--- config.mk ---
export PLATFORM = ihp-sg13g2
export DESIGN_NAME = id_ex_operand_stage
export DESIGN_NICKNAME = d
export VERILOG_FILES = /design/src/rtl/mips_pkg.sv /design/src/rtl/fwd_unit.sv /design/src/rtl/id_ex_operand_stage.sv
export SDC_FILE = /design/constraint.sdc
export NUM_CORES = 1
export LEC_CHECK = 0
export ABC_AREA = 1
export BUFFER_PORTS_ARGS = -buffer_cell sg13g2_buf_2
export CORE_MARGIN = 25
export CORE_UTILIZATION = 57
export CTS_BUF_LIST = sg13g2_buf_4 sg13g2_buf_8
export DETAILED_ROUTE_END_ITERATION = 8
export PLACE_DENSITY_LB_ADDON = 0.3
export SETUP_SLACK_MARGIN = 0.5
export SLEW_MARGIN = 20
export SYNTH_ARGS = -nofsm -noshare
export SYNTH_HDL_FRONTEND = slang
export SYNTH_SLANG_ARGS = --single-unit
export TNS_END_PERCENT = 1
--- constraint.sdc ---
create_clock -name clk -period 2.8 [get_ports clk]
set_input_delay 0.14 -clock clk [delete_from_list [all_inputs] [get_ports clk]]
set_output_delay 0.14 -clock clk [all_outputs]
set_load 0.1 [all_outputs]
--- src/rtl/mips_pkg.sv ---
// Shared definitions for the 5-stage MIPS core: widths, ALU op codes,
// the ID/EX control bundle and the operand-forwarding select codes.
package mips_pkg;

    localparam int DATA_W = 32;
    localparam int REG_AW = 5;

    localparam logic [1:0] ALU_OP_ADD   = 2'b00;
    localparam logic [1:0] ALU_OP_SUB   = 2'b01;
    localparam logic [1:0] ALU_OP_RTYPE = 2'b10;

    typedef struct packed {
        logic alu_src;
        logic reg_dst;
        logic reg_write;
        logic mem_read;
        logic mem_write;
        logic mem_to_reg;
    } ctrl_t;

    typedef enum logic [1:0] {
        FWD_RF    = 2'd0,
        FWD_MEMWB = 2'd1,
        FWD_EXMEM = 2'd2
    } fwd_sel_e;

endpackage

--- src/rtl/fwd_unit.sv ---
// Operand bypass selector for one source register: picks EX/MEM, then
// MEM/WB, then the register-file value. Register 0 is never bypassed.
module fwd_unit #(
    parameter int DATA_W = 32,
    parameter int REG_AW = 5
) (
    input  logic [REG_AW-1:0]  idx,
    input  logic [DATA_W-1:0]  rf_data,
    input  logic               exmem_reg_write,
    input  logic [REG_AW-1:0]  exmem_rd,
    input  logic [DATA_W-1:0]  exmem_result,
    input  logic               memwb_reg_write,
    input  logic [REG_AW-1:0]  memwb_rd,
    input  logic [DATA_W-1:0]  memwb_result,
    output logic [DATA_W-1:0]  value,
    output mips_pkg::fwd_sel_e sel
);
    import mips_pkg::*;

    logic idx_nonzero_s;

    assign idx_nonzero_s = (idx != {REG_AW{1'b0}});

    // Priority bypass select; the younger EX/MEM result wins over MEM/WB.
    always_comb begin
        value = rf_data;
        sel   = FWD_RF;
        if (idx_nonzero_s && exmem_reg_write && (exmem_rd == idx)) begin
            value = exmem_result;
            sel   = FWD_EXMEM;
        end else if (idx_nonzero_s && memwb_reg_write && (memwb_rd == idx)) begin
            value = memwb_result;
            sel   = FWD_MEMWB;
        end else begin
            value = rf_data;
            sel   = FWD_RF;
        end
    end

endmodule

--- src/rtl/id_ex_operand_stage.sv ---
// ID/EX pipeline register with operand forwarding and load-use bubble
// insertion; drives ALU operands and ALU-control inputs directly.
module id_ex_operand_stage #(
    parameter int DATA_W = 32,
    parameter int REG_AW = 5
) (
    input  logic              clk,
    input  logic              rst,
    input  logic              stall,
    input  logic              flush,
    input  logic              id_valid,
    input  logic [DATA_W-1:0] id_rs_data,
    input  logic [DATA_W-1:0] id_rt_data,
    input  logic [15:0]       id_imm,
    input  logic [REG_AW-1:0] id_rs,
    input  logic [REG_AW-1:0] id_rt,
    input  logic [REG_AW-1:0] id_rd,
    input  logic [1:0]        id_alu_op,
    input  logic [5:0]        id_funct,
    input  logic              id_alu_src,
    input  logic              id_reg_dst,
    input  logic              id_reg_write,
    input  logic              id_mem_read,
    input  logic              id_mem_write,
    input  logic              id_mem_to_reg,
    input  logic              exmem_reg_write,
    input  logic [REG_AW-1:0] exmem_rd,
    input  logic [DATA_W-1:0] exmem_result,
    input  logic              memwb_reg_write,
    input  logic [REG_AW-1:0] memwb_rd,
    input  logic [DATA_W-1:0] memwb_result,
    output logic [DATA_W-1:0] a,
    output logic [DATA_W-1:0] b,
    output logic [1:0]        Alu_op,
    output logic [5:0]        funct,
    output logic              ex_valid,
    output logic [REG_AW-1:0] ex_write_reg,
    output logic [DATA_W-1:0] ex_store_data,
    output logic              ex_reg_write,
    output logic              ex_mem_read,
    output logic              ex_mem_write,
    output logic              ex_mem_to_reg,
    output logic              load_use_hazard
);
    import mips_pkg::*;

    logic              valid_r,   valid_s;
    ctrl_t             ctrl_r,    ctrl_s;
    logic [1:0]        alu_op_r,  alu_op_s;
    logic [5:0]        funct_r,   funct_s;
    logic [REG_AW-1:0] rs_r,      rs_s;
    logic [REG_AW-1:0] rt_r,      rt_s;
    logic [REG_AW-1:0] rd_r,      rd_s;
    logic [DATA_W-1:0] rs_data_r, rs_data_s;
    logic [DATA_W-1:0] rt_data_r, rt_data_s;
    logic [DATA_W-1:0] imm_r,     imm_s;

    logic              hazard_s;
    logic              rt_use_s;
    logic [DATA_W-1:0] fwd_rs_s;
    logic [DATA_W-1:0] fwd_rt_s;
    fwd_sel_e          sel_rs_s;
    fwd_sel_e          sel_rt_s;
    logic              unused_sel_s;

    // Stores read rt as data even when the ALU takes the immediate.
    assign rt_use_s = (rt_r == id_rt) & (~id_alu_src | id_mem_write);
    assign hazard_s = valid_r & ctrl_r.mem_read & (rt_r != {REG_AW{1'b0}}) &
                      id_valid & ((rt_r == id_rs) | rt_use_s);
    assign load_use_hazard = hazard_s;

    // Next-state selection: flush beats stall; a load-use hazard captures a bubble.
    always_comb begin
        valid_s   = valid_r;
        ctrl_s    = ctrl_r;
        alu_op_s  = alu_op_r;
        funct_s   = funct_r;
        rs_s      = rs_r;
        rt_s      = rt_r;
        rd_s      = rd_r;
        rs_data_s = rs_data_r;
        rt_data_s = rt_data_r;
        imm_s     = imm_r;
        if (flush || (!stall && hazard_s)) begin
            valid_s   = 1'b0;
            ctrl_s    = '{default: 1'b0};
            alu_op_s  = 2'b00;
            funct_s   = 6'b000000;
            rs_s      = {REG_AW{1'b0}};
            rt_s      = {REG_AW{1'b0}};
            rd_s      = {REG_AW{1'b0}};
            rs_data_s = {DATA_W{1'b0}};
            rt_data_s = {DATA_W{1'b0}};
            imm_s     = {DATA_W{1'b0}};
        end else if (stall) begin
            valid_s   = valid_r;
        end else begin
            valid_s           = id_valid;
            ctrl_s.alu_src    = id_alu_src;
            ctrl_s.reg_dst    = id_reg_dst;
            ctrl_s.reg_write  = id_reg_write  & id_valid;
            ctrl_s.mem_read   = id_mem_read   & id_valid;
            ctrl_s.mem_write  = id_mem_write  & id_valid;
            ctrl_s.mem_to_reg = id_mem_to_reg & id_valid;
            alu_op_s          = id_alu_op;
            funct_s           = id_funct;
            rs_s              = id_rs;
            rt_s              = id_rt;
            rd_s              = id_rd;
            rs_data_s         = id_rs_data;
            rt_data_s         = id_rt_data;
            imm_s             = {{(DATA_W-16){id_imm[15]}}, id_imm};
        end
    end

    // Stage register with synchronous reset.
    always_ff @(posedge clk) begin
        if (rst) begin
            valid_r   <= 1'b0;
            ctrl_r    <= '{default: 1'b0};
            alu_op_r  <= 2'b00;
            funct_r   <= 6'b000000;
            rs_r      <= {REG_AW{1'b0}};
            rt_r      <= {REG_AW{1'b0}};
            rd_r      <= {REG_AW{1'b0}};
            rs_data_r <= {DATA_W{1'b0}};
            rt_data_r <= {DATA_W{1'b0}};
            imm_r     <= {DATA_W{1'b0}};
        end else begin
            valid_r   <= valid_s;
            ctrl_r    <= ctrl_s;
            alu_op_r  <= alu_op_s;
            funct_r   <= funct_s;
            rs_r      <= rs_s;
            rt_r      <= rt_s;
            rd_r      <= rd_s;
            rs_data_r <= rs_data_s;
            rt_data_r <= rt_data_s;
            imm_r     <= imm_s;
        end
    end

    fwd_unit #(.DATA_W(DATA_W), .REG_AW(REG_AW)) u_fwd_rs (
        .idx             (rs_r),
        .rf_data         (rs_data_r),
        .exmem_reg_write (exmem_reg_write),
        .exmem_rd        (exmem_rd),
        .exmem_result    (exmem_result),
        .memwb_reg_write (memwb_reg_write),
        .memwb_rd        (memwb_rd),
        .memwb_result    (memwb_result),
        .value           (fwd_rs_s),
        .sel             (sel_rs_s)
    );

    fwd_unit #(.DATA_W(DATA_W), .REG_AW(REG_AW)) u_fwd_rt (
        .idx             (rt_r),
        .rf_data         (rt_data_r),
        .exmem_reg_write (exmem_reg_write),
        .exmem_rd        (exmem_rd),
        .exmem_result    (exmem_result),
        .memwb_reg_write (memwb_reg_write),
        .memwb_rd        (memwb_rd),
        .memwb_result    (memwb_result),
        .value           (fwd_rt_s),
        .sel             (sel_rt_s)
    );

    // Select codes are observable in waveforms but not needed downstream.
    assign unused_sel_s = ^{sel_rs_s, sel_rt_s};

    assign a             = fwd_rs_s;
    assign b             = ctrl_r.alu_src ? imm_r : fwd_rt_s;
    assign ex_store_data = fwd_rt_s;
    assign Alu_op        = alu_op_r;
    assign funct         = funct_r;
    assign ex_valid      = valid_r;
    assign ex_reg_write  = ctrl_r.reg_write;
    assign ex_mem_read   = ctrl_r.mem_read;
    assign ex_mem_write  = ctrl_r.mem_write;
    assign ex_mem_to_reg = ctrl_r.mem_to_reg;
    assign ex_write_reg  = ctrl_r.reg_write ? (ctrl_r.reg_dst ? rd_r : rt_r)
                                            : {REG_AW{1'b0}};

endmodule
Word level (Yosys, flattened, before mapping). Index checks and enable logic that the tools add are counted.

Flip-flop bits (word level): 110. Logic and storage cells: 54. Output and inout port bits: 115. Input bits: 190.

Bitwise operators: 12. Reductions and logical operators: 14. Muxes and demuxes: 7. Eq/ne operators: 6.

Operator list (number): $mux 32 (5); $eq 5x5->1 (6); $mux 5 (2); $reduce_bool 5->1 (2); $and 1x1->1 (9); $logic_and 1x1->1 (9); $or 1x1->1 (2); $reduce_or 2->1 (1); $logic_not 1->1 (1); $logic_or 1x1->1 (1); $not 1->1 (1).

Longest topological paths before layout. Gate-level depths: netlist (run 1).

Word-level depth: 8. Gate-level depth with buffers: 12. Depth with buffers taken out: 9.

Hierarchy. From an unflattened synthesis (run 1), not the netlist that was laid out.

Cells, all modules: 967. Area total of the unflattened synthesis: 14335.6 µm².

By module, submodules not included: id_ex_operand_stage (times used 1, area each 10445.5 µm², sequential area each 5388.8 µm², cells each 481); fwd_unit (times used 2, area each 1945.0 µm², sequential area each 0.0 µm², cells each 243).

Least setup slack after synthesis (run 1). Ideal clock, no wire load.

Path kind: reg2out. Start point: register rt_r[4]. End point: output port b[10]. Required time: 2.660 ns. Setup slack: 1.297 ns. Path buffers: 3. Stages on the path, launching flop included: 12. Arrival: 1.363 ns. Cell sequence: dfrbpq_1 > buf_8 > xnor2_1 > nand2_1 > nor2_2 > buf_8 > nand2_2 > buf_8 > nand2_2 > nand3_1 > nand3_1 > nand2_1.

Longest elaborated chain between the ends: 6. Elaborated cells on any way between the ends: 10. Those cells by class: 2 x eq/ne; 3 x mux; 5 x reduce/logical.

RTL lines: start: declaration (RTL line id_ex_operand_stage.sv:52) `logic [REG_AW-1:0] rt_r, rt_s;`; start signal: assignment (RTL line id_ex_operand_stage.sv:124) `rt_r <= {REG_AW{1'b0}};`; start signal: assignment (RTL line id_ex_operand_stage.sv:135) `rt_r <= rt_s;`; $reduce_bool 5->1 (RTL line fwd_unit.sv:22) `assign idx_nonzero_s = (idx != {REG_AW{1'b0}});`; $logic_and 1x1->1 (2 in series) (RTL line fwd_unit.sv:31) `end else if (idx_nonzero_s && memwb_reg_write && (memwb_rd == idx)) begin`; $mux 32 (RTL line fwd_unit.sv:31); $mux 32 * (RTL line fwd_unit.sv:28) `if (idx_nonzero_s && exmem_reg_write && (exmem_rd == idx)) begin`; $mux 32 * (RTL line id_ex_operand_stage.sv:173) `assign b = ctrl_r.alu_src ? imm_r : fwd_rt_s;`; end: declaration (RTL line id_ex_operand_stage.sv:33) `output logic [DATA_W-1:0] b,`.

Mark *: on every way between the ends. The rest lies on a longest branch, timed or not.

Worst setup path after layout (run 1).
Start point: register rs_r[0]. End point: output port a[13].

Longest elaborated chain between the ends: 5. Elaborated cells on any way between the ends: 9. Those cells by class: 2 x eq/ne; 2 x mux; 5 x reduce/logical.

RTL lines: start: declaration (RTL line id_ex_operand_stage.sv:51) `logic [REG_AW-1:0] rs_r, rs_s;`; start signal: assignment (RTL line id_ex_operand_stage.sv:123) `rs_r <= {REG_AW{1'b0}};`; start signal: assignment (RTL line id_ex_operand_stage.sv:134) `rs_r <= rs_s;`; $reduce_bool 5->1 (RTL line fwd_unit.sv:22); $logic_and 1x1->1 (2 in series) (RTL line fwd_unit.sv:31); $mux 32 (RTL line fwd_unit.sv:31); $mux 32 * (RTL line fwd_unit.sv:28); end: declaration (RTL line id_ex_operand_stage.sv:32) `output logic [DATA_W-1:0] a,`.

Marked as above.

==> impl_metrics.py, run 1 <==
metrics = {
    "status": {
        "outcome": "complete, but fails checks",
        "violations": "max-fanout violations",
    },
    "detailed_routing": {
        "wl_metal4_mm": 1.80,
        "drt-total-wl_mm": 39.3,
        "drc": 0,
        "viasPerCell": 5.37,
        "wl_metal3_mm": 17.0,
        "vias": 7985,
        "drt_iter0_drc": 566,
        "routedWlPerCell_um": 26.4,
        "metal2_length_mm": 20.5,
        "ant_nets": 0,
        "drt_first_pass_iters": 4,
    },
    "global_routing": {
        "grt_start_max_net_pins": 17,
        "grt_pass1_vias": 7979,
        "grt_pass1_wl_mm": 56.6,
        "track_usage_pct": 12.0,
        "antenna_found_initial": 0,
        "grt-ovfl-total": 0,
    },
    "critical_path": {
        "critical_path_class": "register to output pin",
        "r2r_cells": 11,
        "worstPathRequired_ns": 2.66,
        "crit_fanout": 8,
        "cp.arrival_ns": 1.98,
        "setup.worst_path.start_class": "register",
        "critPathCaptureType": "output pin",
    },
    "floorplan": {
        "core_um2": 23400,
        "dieWidth_um": 206,
        "rows": 40,
        "die_h_um": 206,
        "io_pins": 305,
        "fp.dieArea_um2": 42400,
        "initial_core_util_pct": 59.1,
        "tapCellCount": 0,
    },
    "cells_and_area": {
        "largest_registers": "rs_data_r x32, rt_data_r x32, imm_r x16",
        "antenna_cells": 0,
        "utilization_pct": 74.8,
        "nets": 1678,
        "layout.cells.non_filler": 1488,
        "area_delta_synth_final_pct": 26.6,
        "drive_gt1_share_pct": 24.5,
    },
    "clock_network": {
        "cts_buffers": 17,
        "cts.repair.resized": 0,
        "cts_max_path_buffers": 2,
        "postCtsSetupBuffers": 0,
        "clk_pin_slew_ns": 0.04,
        "clockRootBuffer": "buf_8",
        "cts-hold-fix-buffers": 0,
        "cts_sinks": 110,
        "htreeDepth": 4,
        "insertion_delay_ns": 0.24,
        "cts_tree": "done",
    },
    "worst_hold_path": {
        "hold_depth": 3,
        "hp-class": "primary input to register",
    },
    "synthesis": {
        "synth.cells.most_frequent": "163 x nand2b_1, 139 x nand2_1, 134 x nand3_1",
        "syn_avg_cell_area_um2": 13.4,
        "synth.area.mux_share_pct": 0,
        "yosys.area.top_type": "dfrbpq_1",
        "syn_inst": 1032,
        "synth_top_cell_area_share_pct": 38.9,
        "synth-seq-area-share_pct": 38.9,
        "synth_compound_area_share_pct": 8.43,
        "ys_seq_elements": 110,
        "yosys.area_share.xor_xnor_pct": 1.89,
        "synth_warnings": 1,
        "synthSimpleGateAreaFrac_pct": 42.0,
        "synth_cell_types": 29,
        "yosysMostFrequentCell": "nand2b_1",
        "synth_area_leaders": "dfrbpq_1 39%, nand2b_1 11%, nand3_1 8.8%",
        "synth_comb_area_leader": "simple AND/OR/NAND/NOR gates",
        "syn_area_um2": 13900,
        "synth_ff_type": "dfrbpq_1",
    },
    "sta": {
        "max_slew.worst_pin.slew_ns": 0.267,
        "fin_crit_ns": 2.12,
        "fin_ws_ns": 0.681,
        "grt_setup_unrepaired": "yes",
        "maxSlewHeadroom_pct": 89.4,
        "hold_violations": 0,
        "holdWs_ns": 0.101,
        "clock_skew_ns": 0.00842,
        "tns_ns": 0,
        "setup_viol": 0,
        "drv_fanout": 1,
        "timing.fmax_mhz": 472,
        "fin_crit_sh_pct": 75.7,
        "finalMaxSlewViolations": 0,
    },
    "place": {
        "dp.cells": 1469,
        "dp_hpwl_mm": 33.9,
        "dp_slack_ns": 0.947,
        "place.gp.congestion": 0.613,
        "numPortBuffers": 304,
    },
    "power_and_ir_drop": {
        "ir_worst_vdd_mv": 3.77,
        "p_per_area_nw_per_um2": 218,
        "p_leak_uw": 0.465,
    },
    "job": {
        "max-cap-violations": 0,
    },
}
## worst max-delay path: stages (launching register included)
cell and delay [ns]:
dfrbpq_1 0.22, inv_2 0.06, a22oi_1 0.08, o21ai_1 0.07, nor3_1 0.14, nand2_1 0.25, buf_1 0.20, buf_1 0.19
buf_1 0.18, nand3_1 0.09, nand2_1 0.06, buf_2 0.20
## cell families (layout without fill, tap and decap cells)
kind of cell    after synthesis  count (layout)
buf+inv                     105             452
flops                       110             110
compound gates              127             127
xor+xnor                     18              18
simple gates                671             671
other cells                   1             110
## layout make-up
class | instances | area, um^2
fill | 1180 | 5900
sequential | 110 | 5390
inverter | 20 | 138
multi-input combinational | 816 | 7250
clock buffer | 17 | 401
timing repair buffer | 413 | 3550
tie | 110 | 798
clock inverter | 2 | 10.9
## cell usage in the layout, fill, tap and decap left out, types with 6 or more instances in the layout
cell type  netlist  layout
xnor2_1         12      12
buf_2           22     303
buf_8           22      17
nand2_2         32      32
xor2_1           6       6
and2_1          34      34
nand2b_1       163     163
nand2_1        139     139
dfrbpq_1       110     110
inv_1           14      16
a22oi_1          6       6
a21oi_1         14      14
nor2_1         118     118
nor2b_1          9       9
nand3b_1        32      32
nand3_1        134     134
o21ai_1        106     106
buf_1           34     109
tiehi            1     110
## final timing paths
path                      start       endpoint  slack, ns
hold reg to reg   ex_mem_to_reg  ex_mem_to_reg       0.36
hold / removal     id_reg_write   ex_reg_write       0.10
setup reg to reg        rt_r[1]  rt_data_r[15]       0.98
setup / recovery        rs_r[0]          a[13]       0.68
## power breakdown
part | switching (uW) | internal, uW
clock network | 373 | 445
registers | 26.3 | 2200
logic | 530 | 244
total | 929 | 2890
## metal layers
layer   part of all wire [%]  global-route usage (%)  vias up
Metal1                     -                       -     4230
Metal2                    52                    30.6     3531
Metal3                    43                    18.3      220
Metal4                   4.6                   0.292        4
Metal5                 0.028                       0        -
## through the flow
stage          area (um^2)  power [uW]
2_1_floorplan        14600        2800
3_3_place_gp         17100        3000
3_5_place_dp         17100        3010
4_1_cts              17500        3830
5_1_grt              17500        3930
6_report             17500        3820
(Power assumes the default switching activity.)
==> run 2: changes to the inputs <==
- CORE_UTILIZATION: 57 -> 53
- clock period: 2.8 -> 2 ns (I/O delays scaled with it)
==> run 2 against run 1 <==
The flow still finishes with violations (max-fanout violations). Register-to-register slack got worse by 0.56 ns. Clock skew fell by 0.0027 ns. Combinational power rose by 55%. Clock power rose by 40%. First-iteration DRC count rose by 2.5%. Sequential power rose by 40%. Largest power group unchanged.
==> impl_metrics.py, run 2 (synthesized netlist as in run 1, its figures left out) <==
metrics = {
    "status": {
        "outcome": "complete, but fails checks",
        "violations": "max-fanout violations",
    },
    "cells_and_area": {
        "area_delta_synth_final_pct": 36.0,
        "fillers": 1265,
        "nets": 1711,
        "drive_gt1_share_pct": 28.1,
        "antenna_cells": 0,
        "final_cell_mix": "260 x buf_2, 163 x nand2b_1, 134 x nand3_1",
        "seqCellArea_um2": 5400,
        "multi_input_area_um2": 7320,
        "largest_registers": "rs_data_r x32, rt_data_r x32, imm_r x16",
        "layout_commonest_cell": "buf_2",
    },
    "sta": {
        "hold_violations": 0,
        "fin_crit_sh_pct": 84.9,
        "clock_skew_ns": 0.00568,
        "fin_crit_ns": 1.70,
        "drv_fanout": 1,
        "finalMaxSlewViolations": 0,
        "grt_setup_unrepaired": "yes",
        "tns_ns": 0,
        "fin_ws_ns": 0.301,
        "setup_viol": 0,
        "maxSlewHeadroom_pct": 89.1,
        "max_slew.worst_pin.slew_ns": 0.273,
        "timing.fmax_mhz": 589,
    },
    "power_and_ir_drop": {
        "p_leak_uw": 0.552,
        "ir_worst_vdd_mv": 8.04,
        "p_per_area_nw_per_um2": 290,
        "power.total_uw": 5470,
    },
    "detailed_routing": {
        "viasPerCell": 5.48,
        "metal2_length_mm": 21.2,
        "wl_metal4_mm": 2.40,
        "wl_metal3_mm": 17.5,
        "top_layer_used": "Metal5",
        "drt_first_pass_iters": 5,
        "vias": 8340,
        "drt-total-wl_mm": 41.2,
        "ant_nets": 0,
        "routedWlPerCell_um": 27.1,
        "drt_iter0_drc": 580,
        "drc": 0,
    },
    "floorplan": {
        "dieWidth_um": 212,
        "io_pins": 305,
        "rows": 42,
        "die_h_um": 212,
        "tapCellCount": 0,
        "fp.dieArea_um2": 44800,
        "core_um2": 25500,
        "initial_core_util_pct": 54.3,
    },
    "worst_hold_path": {
        "hold_depth": 3,
        "worstHoldEndpoint": "rt_data_r[16]",
        "hp-class": "primary input to register",
        "hold_start": "id_rt_data[16]",
    },
    "place": {
        "place.gp.congestion": 0.615,
        "dp_slack_ns": 0.180,
        "numPortBuffers": 304,
        "dp_hpwl_mm": 33.8,
    },
    "job": {
        "max-cap-violations": 0,
    },
    "global_routing": {
        "antenna_found_initial": 0,
        "track_usage_pct": 11.8,
        "grt_pass1_wl_mm": 59.4,
        "grt_pass1_vias": 8317,
        "grt_start_max_net_pins": 17,
        "grt-ovfl-total": 0,
    },
    "critical_path": {
        "r2r-end": "funct[4]",
        "cp.arrival_ns": 1.60,
        "crit_fanout": 5,
        "r2r_slack_ns": 0.42,
        "r2r_cells": 10,
        "worstPathRequired_ns": 1.90,
        "critPathCaptureType": "output pin",
        "critical_path_class": "register to output pin",
        "setup.worst_path.start_class": "register",
        "reg2reg_from": "rt_r[1]",
    },
    "clock_network": {
        "htreeDepth": 4,
        "clk_pin_slew_ns": 0.04,
        "cts_max_path_buffers": 2,
        "cts_buffers": 17,
        "cts_sinks": 110,
        "cts_tree": "done",
        "clockRootBuffer": "buf_8",
        "insertion_delay_ns": 0.24,
    },
}
run 2: cell types whose count changed in the layout (fill, tap and decap cells not counted), moves of 2 or more:
cell / previous run / this run
buf_8: 17 / 42
dfrbpq_1: 110 / 104
nand2_1: 139 / 126
buf_4: 1 / 54
buf_2: 303 / 260
nor3_2: 0 / 2
nor3_1: 3 / 1
nand2_2: 32 / 45
buf_16: 0 / 7
dfrbpq_2: 0 / 6
buf_1: 109 / 100
run 2: layout make-up:
type	instances	share of cell area, %
Clock buffer	17	2.13
Clock inverter	2	0.0578
Inverter	20	0.751
Multi-Input combinational cell	816	38.8
Sequential cell	110	28.7
Tie cell	110	4.24
Timing Repair Buffer	446	25.3
run 2: layer usage:
layer   GRT usage [%]  vias up
Metal5              0        -
Metal3           18.2      335
Metal4          0.323        4
Metal1              -     4300
Metal2           30.0     3701
run 2: timing repair:
item,in CTS,in global routing
hold endpoints to repair,0,0
gates resized for setup,121,31
setup buffers,27,4
setup endpoints to repair,125,193
cloned,0,0
hold buffers,0,0
pin swaps,7,10
run 2: stage by stage:
step	cells	area [um^2]	hold WS [ns]	util (%)
detailed placement	1471	17400	0.301	68.0
finish	1521	18800	0.0555	73.8
CTS	1517	18600	0.0314	72.8
global route	1521	18800	0.0277	73.8
floorplan	1141	14600	0.228	-
global placement	1471	17400	0.297	68.0
run 2: critical path: stages (launching register included):
cell	delay [ns]
dfrbpq_2	0.21
inv_4	0.03
nand2_2	0.03
nand3_1	0.11
nor2_2	0.13
nand2_2	0.15
buf_2	0.13
buf_8	0.08
nand2_2	0.03
nand3_1	0.15
buf_1	0.11
and2_1	0.08
buf_8	0.11
run 2: worst max-delay path by stage:
stage	startpoint	to	cells after the start
floorplan	rt_r[4]	b[10]	11
global placement	rt_r[1]	b[20]	11
detailed placement	rt_r[1]	b[16]	11
CTS	rt_r[0]	b[6]	11
global route	rt_r[1]	b[10]	13
finish	rt_r[2]	ex_store_data[6]	12
run 2: power breakdown:
part           internal (uW)  switching [uW]
registers               3080            34.1
logic                    430             771
clock network            623             529
==> run 3: changes to the inputs <==
- ABC_AREA: 1 -> 0
- CORE_UTILIZATION: 53 -> 52
- clock period: 2 -> 1.6 ns (I/O delays scaled with it)
==> run 3 against run 2 <==
The flow finishes with violations (max-fanout violations, negative setup slack). Largest power group unchanged. Critical path type unchanged. Synthesized cell count down 17%. First-iteration DRC count up 53%. Highest routed layer unchanged. Register-to-register slack worse by 0.47 ns. Die area down 4.2%. Combinational power up 26%.
==> impl_metrics.py, run 3 <==
metrics = {
    "synthesis": {
        "ys_seq_elements": 110,
        "synth_ff_type": "dfrbpq_1",
        "synth_area_leaders": "dfrbpq_1 42%, o21ai_1 12%, mux2_1 9.7%",
        "synth_compound_area_share_pct": 18.3,
        "synth_top_cell_area_share_pct": 41.9,
        "synth_cell_types": 29,
        "yosys.area_share.xor_xnor_pct": 3.28,
        "syn_inst": 853,
        "synth.area.mux_share_pct": 10.1,
        "synth.cells.most_frequent": "175 x o21ai_1, 140 x inv_1, 132 x nand2_1",
        "yosysMostFrequentCell": "o21ai_1",
        "synth_warnings": 1,
        "syn_area_um2": 12800,
        "synthSimpleGateAreaFrac_pct": 12.1,
        "syn_avg_cell_area_um2": 15.1,
        "yosys.area.top_type": "dfrbpq_1",
        "synth-seq-area-share_pct": 41.9,
        "synth_comb_area_leader": "compound AO/OA/AOI/OAI gates",
    },
    "clock_network": {
        "cts_tree": "done",
        "insertion_delay_ns": 0.24,
        "htreeDepth": 4,
        "clk_pin_slew_ns": 0.04,
        "clockRootBuffer": "buf_8",
        "cts_max_path_buffers": 2,
        "cts_buffers": 17,
        "cts_sinks": 110,
    },
    "cells_and_area": {
        "antenna_cells": 0,
        "utilization_pct": 88.9,
        "area_delta_synth_final_pct": 67.8,
        "largest_registers": "rs_data_r x32, rt_data_r x32, imm_r x16",
        "fillers": 644,
        "layout_commonest_cell": "buf_2",
        "final_cell_mix": "225 x buf_2, 175 x o21ai_1, 142 x inv_1",
        "layout.cells.non_filler": 1366,
        "drive_gt1_share_pct": 33.8,
        "nets": 1556,
    },
    "place": {
        "dp_slack_ns": -0.0110,
        "numPortBuffers": 304,
        "place.gp.congestion": 0.609,
        "dp_hpwl_mm": 35.6,
        "dp.cells": 1309,
    },
    "global_routing": {
        "grt_pass1_wl_mm": 64.5,
        "grt_start_max_net_pins": 17,
        "grt-ovfl-total": 0,
        "antenna_found_initial": 0,
        "track_usage_pct": 13.7,
        "grt_pass1_vias": 7902,
    },
    "sta": {
        "holdWs_ns": 0.0169,
        "hold_violations": 0,
        "max_slew.worst_pin.slew_ns": 0.309,
        "fin_crit_ns": 1.82,
        "fin_ws_ns": -0.218,
        "clock_skew_ns": 0.00573,
        "finalMaxSlewViolations": 0,
        "fin_crit_sh_pct": 114,
        "setup_viol": 99,
        "drv_fanout": 1,
        "maxSlewHeadroom_pct": 87.7,
        "grt_setup_unrepaired": "yes",
        "timing.fmax_mhz": 550,
    },
    "power_and_ir_drop": {
        "p_sw_share_pct": 22.6,
        "clock_power_share_pct": 21.4,
        "pwr-share-seq_pct": 56.5,
        "p_per_area_nw_per_um2": 317,
        "p_switching_uw": 1540,
        "p_int_uw": 5300,
        "pwr-share-comb_pct": 22.1,
        "ir_worst_vdd_mv": 7.30,
        "power.total_uw": 6840,
        "p_leak_uw": 0.479,
    },
    "detailed_routing": {
        "drt_iter0_drc": 887,
        "routedWlPerCell_um": 35.6,
        "vias": 8482,
        "drc": 0,
        "viasPerCell": 6.21,
        "ant_nets": 0,
        "drt-total-wl_mm": 48.6,
        "drt_first_pass_iters": 5,
    },
    "job": {
        "max-cap-violations": 0,
    },
    "floorplan": {
        "io_pins": 305,
        "die_h_um": 207,
        "rows": 41,
        "fp.dieArea_um2": 42900,
        "initial_core_util_pct": 53.0,
        "dieWidth_um": 207,
        "tapCellCount": 0,
        "core_um2": 24300,
    },
    "critical_path": {
        "cpMaxStageDelayCell": "a221oi_1",
        "crit_top_cell": "buf_2",
        "reg2reg_from": "rt_r[0]",
        "r2r_slack_ns": -0.05,
        "crit_fanout": 5,
        "cp-startpoint": "rt_r[2]",
        "cp.depth": 8,
        "slowest_delay_ns": 0.29,
        "r2r_cells": 10,
        "setup.worst_path.start_class": "register",
        "critical_path_class": "register to output pin",
        "r2r-end": "rs_data_r[17]",
        "crit_path_cell_trace": "xnor2_1, and3_1, nand4_1, buf_2, buf_2, a221oi_1, o21ai_1, buf_16",
        "critPathCaptureType": "output pin",
        "cp_num_buf_inv": 3,
        "cp.arrival_ns": 1.74,
        "crit_end": "b[28]",
        "cp_top_family": "compound AO/OA/AOI/OAI gates",
        "worstPathRequired_ns": 1.52,
    },
    "status": {
        "outcome": "complete, but fails checks",
        "violations": "max-fanout violations, negative setup slack",
    },
    "worst_hold_path": {
        "hp-class": "primary input to register",
    },
}
## run 3: cell types whose count changed in the layout (fill, tap and decap cells not counted), moves of 69 or more
cell and delta:
inv_1 +126, o21ai_1 +69, nor2_1 -115, buf_16 +93, nand2b_1 -161, nand3_1 -134
## run 3: timing repair
item,4_1_cts,5_1_grt
pin swaps,46,37
hold endpoints to repair,6,11
hold buffers,6,11
setup buffers,11,10
resized for setup,115,42
endpoints found under the setup margin,212,212
## run 3: tightest hold or removal path, delay by kind of cell
| kind | cells | cell delay [ns] |
|---|---|---|
| AO/OA/AOI/OAI | 1 | 0.05 |
| buffers and inverters | 2 | 0.09 |
## run 3: layer usage
metal	up-vias	GRT usage [%]	wire length [um]	share of wire, %
Metal1	3801	-	-	-
Metal2	4019	35.9	24600	51
Metal3	627	20.0	19300	40
Metal4	35	0.996	4470	9.2
Metal5	-	0	244	0.50
## run 3: through the flow
stage               area (um^2)  setup TNS [ns]
CTS                       21100           -8.57
floorplan                 13600           -4.71
global placement          19900               0
finish                    21600           -7.66
global route              21600          -21.48
detailed placement        19900         -0.0139
## run 3: worst min path at each step
| stage | cells past startpoint | from | endpoint |
|---|---|---|---|
| floorplan | 2 | id_mem_read | ex_mem_read |
| CTS | 3 | id_rs_data[29] | rs_data_r[29] |
| global placement | 3 | id_rt_data[3] | rt_data_r[3] |
| detailed placement | 3 | id_rd[1] | rd_r[1] |
| global route | 3 | id_funct[5] | funct[5] |
| finish | 3 | id_rs_data[30] | rs_data_r[30] |
## run 3: kinds of logic after synthesis
logic type / after synthesis
mux: 71
simple gates: 192
compound gates: 240
other cells: 1
flops: 110
buf+inv: 210
xor+xnor: 29
## run 3: cell type report
cell class	instances	area, um^2	share of cell area [%]
clock inverters	2	10.9	0.0505
tie cells	110	798	3.70
inverters	140	762	3.53
clock buffers	17	401	1.86
repair buffers	455	8380	38.8
multi-input cells	532	5820	27.0
flip-flops and latches	110	5400	25.1
## run 3: power by group through the flow
stage	sequential (uW)	clock [uW]	combinational, uW
finish	3870	1470	1510
global route	3870	1560	1570
CTS	3860	1450	1430
detailed placement	3900	0	1380
global placement	3890	0	1350
floorplan	3910	0	650
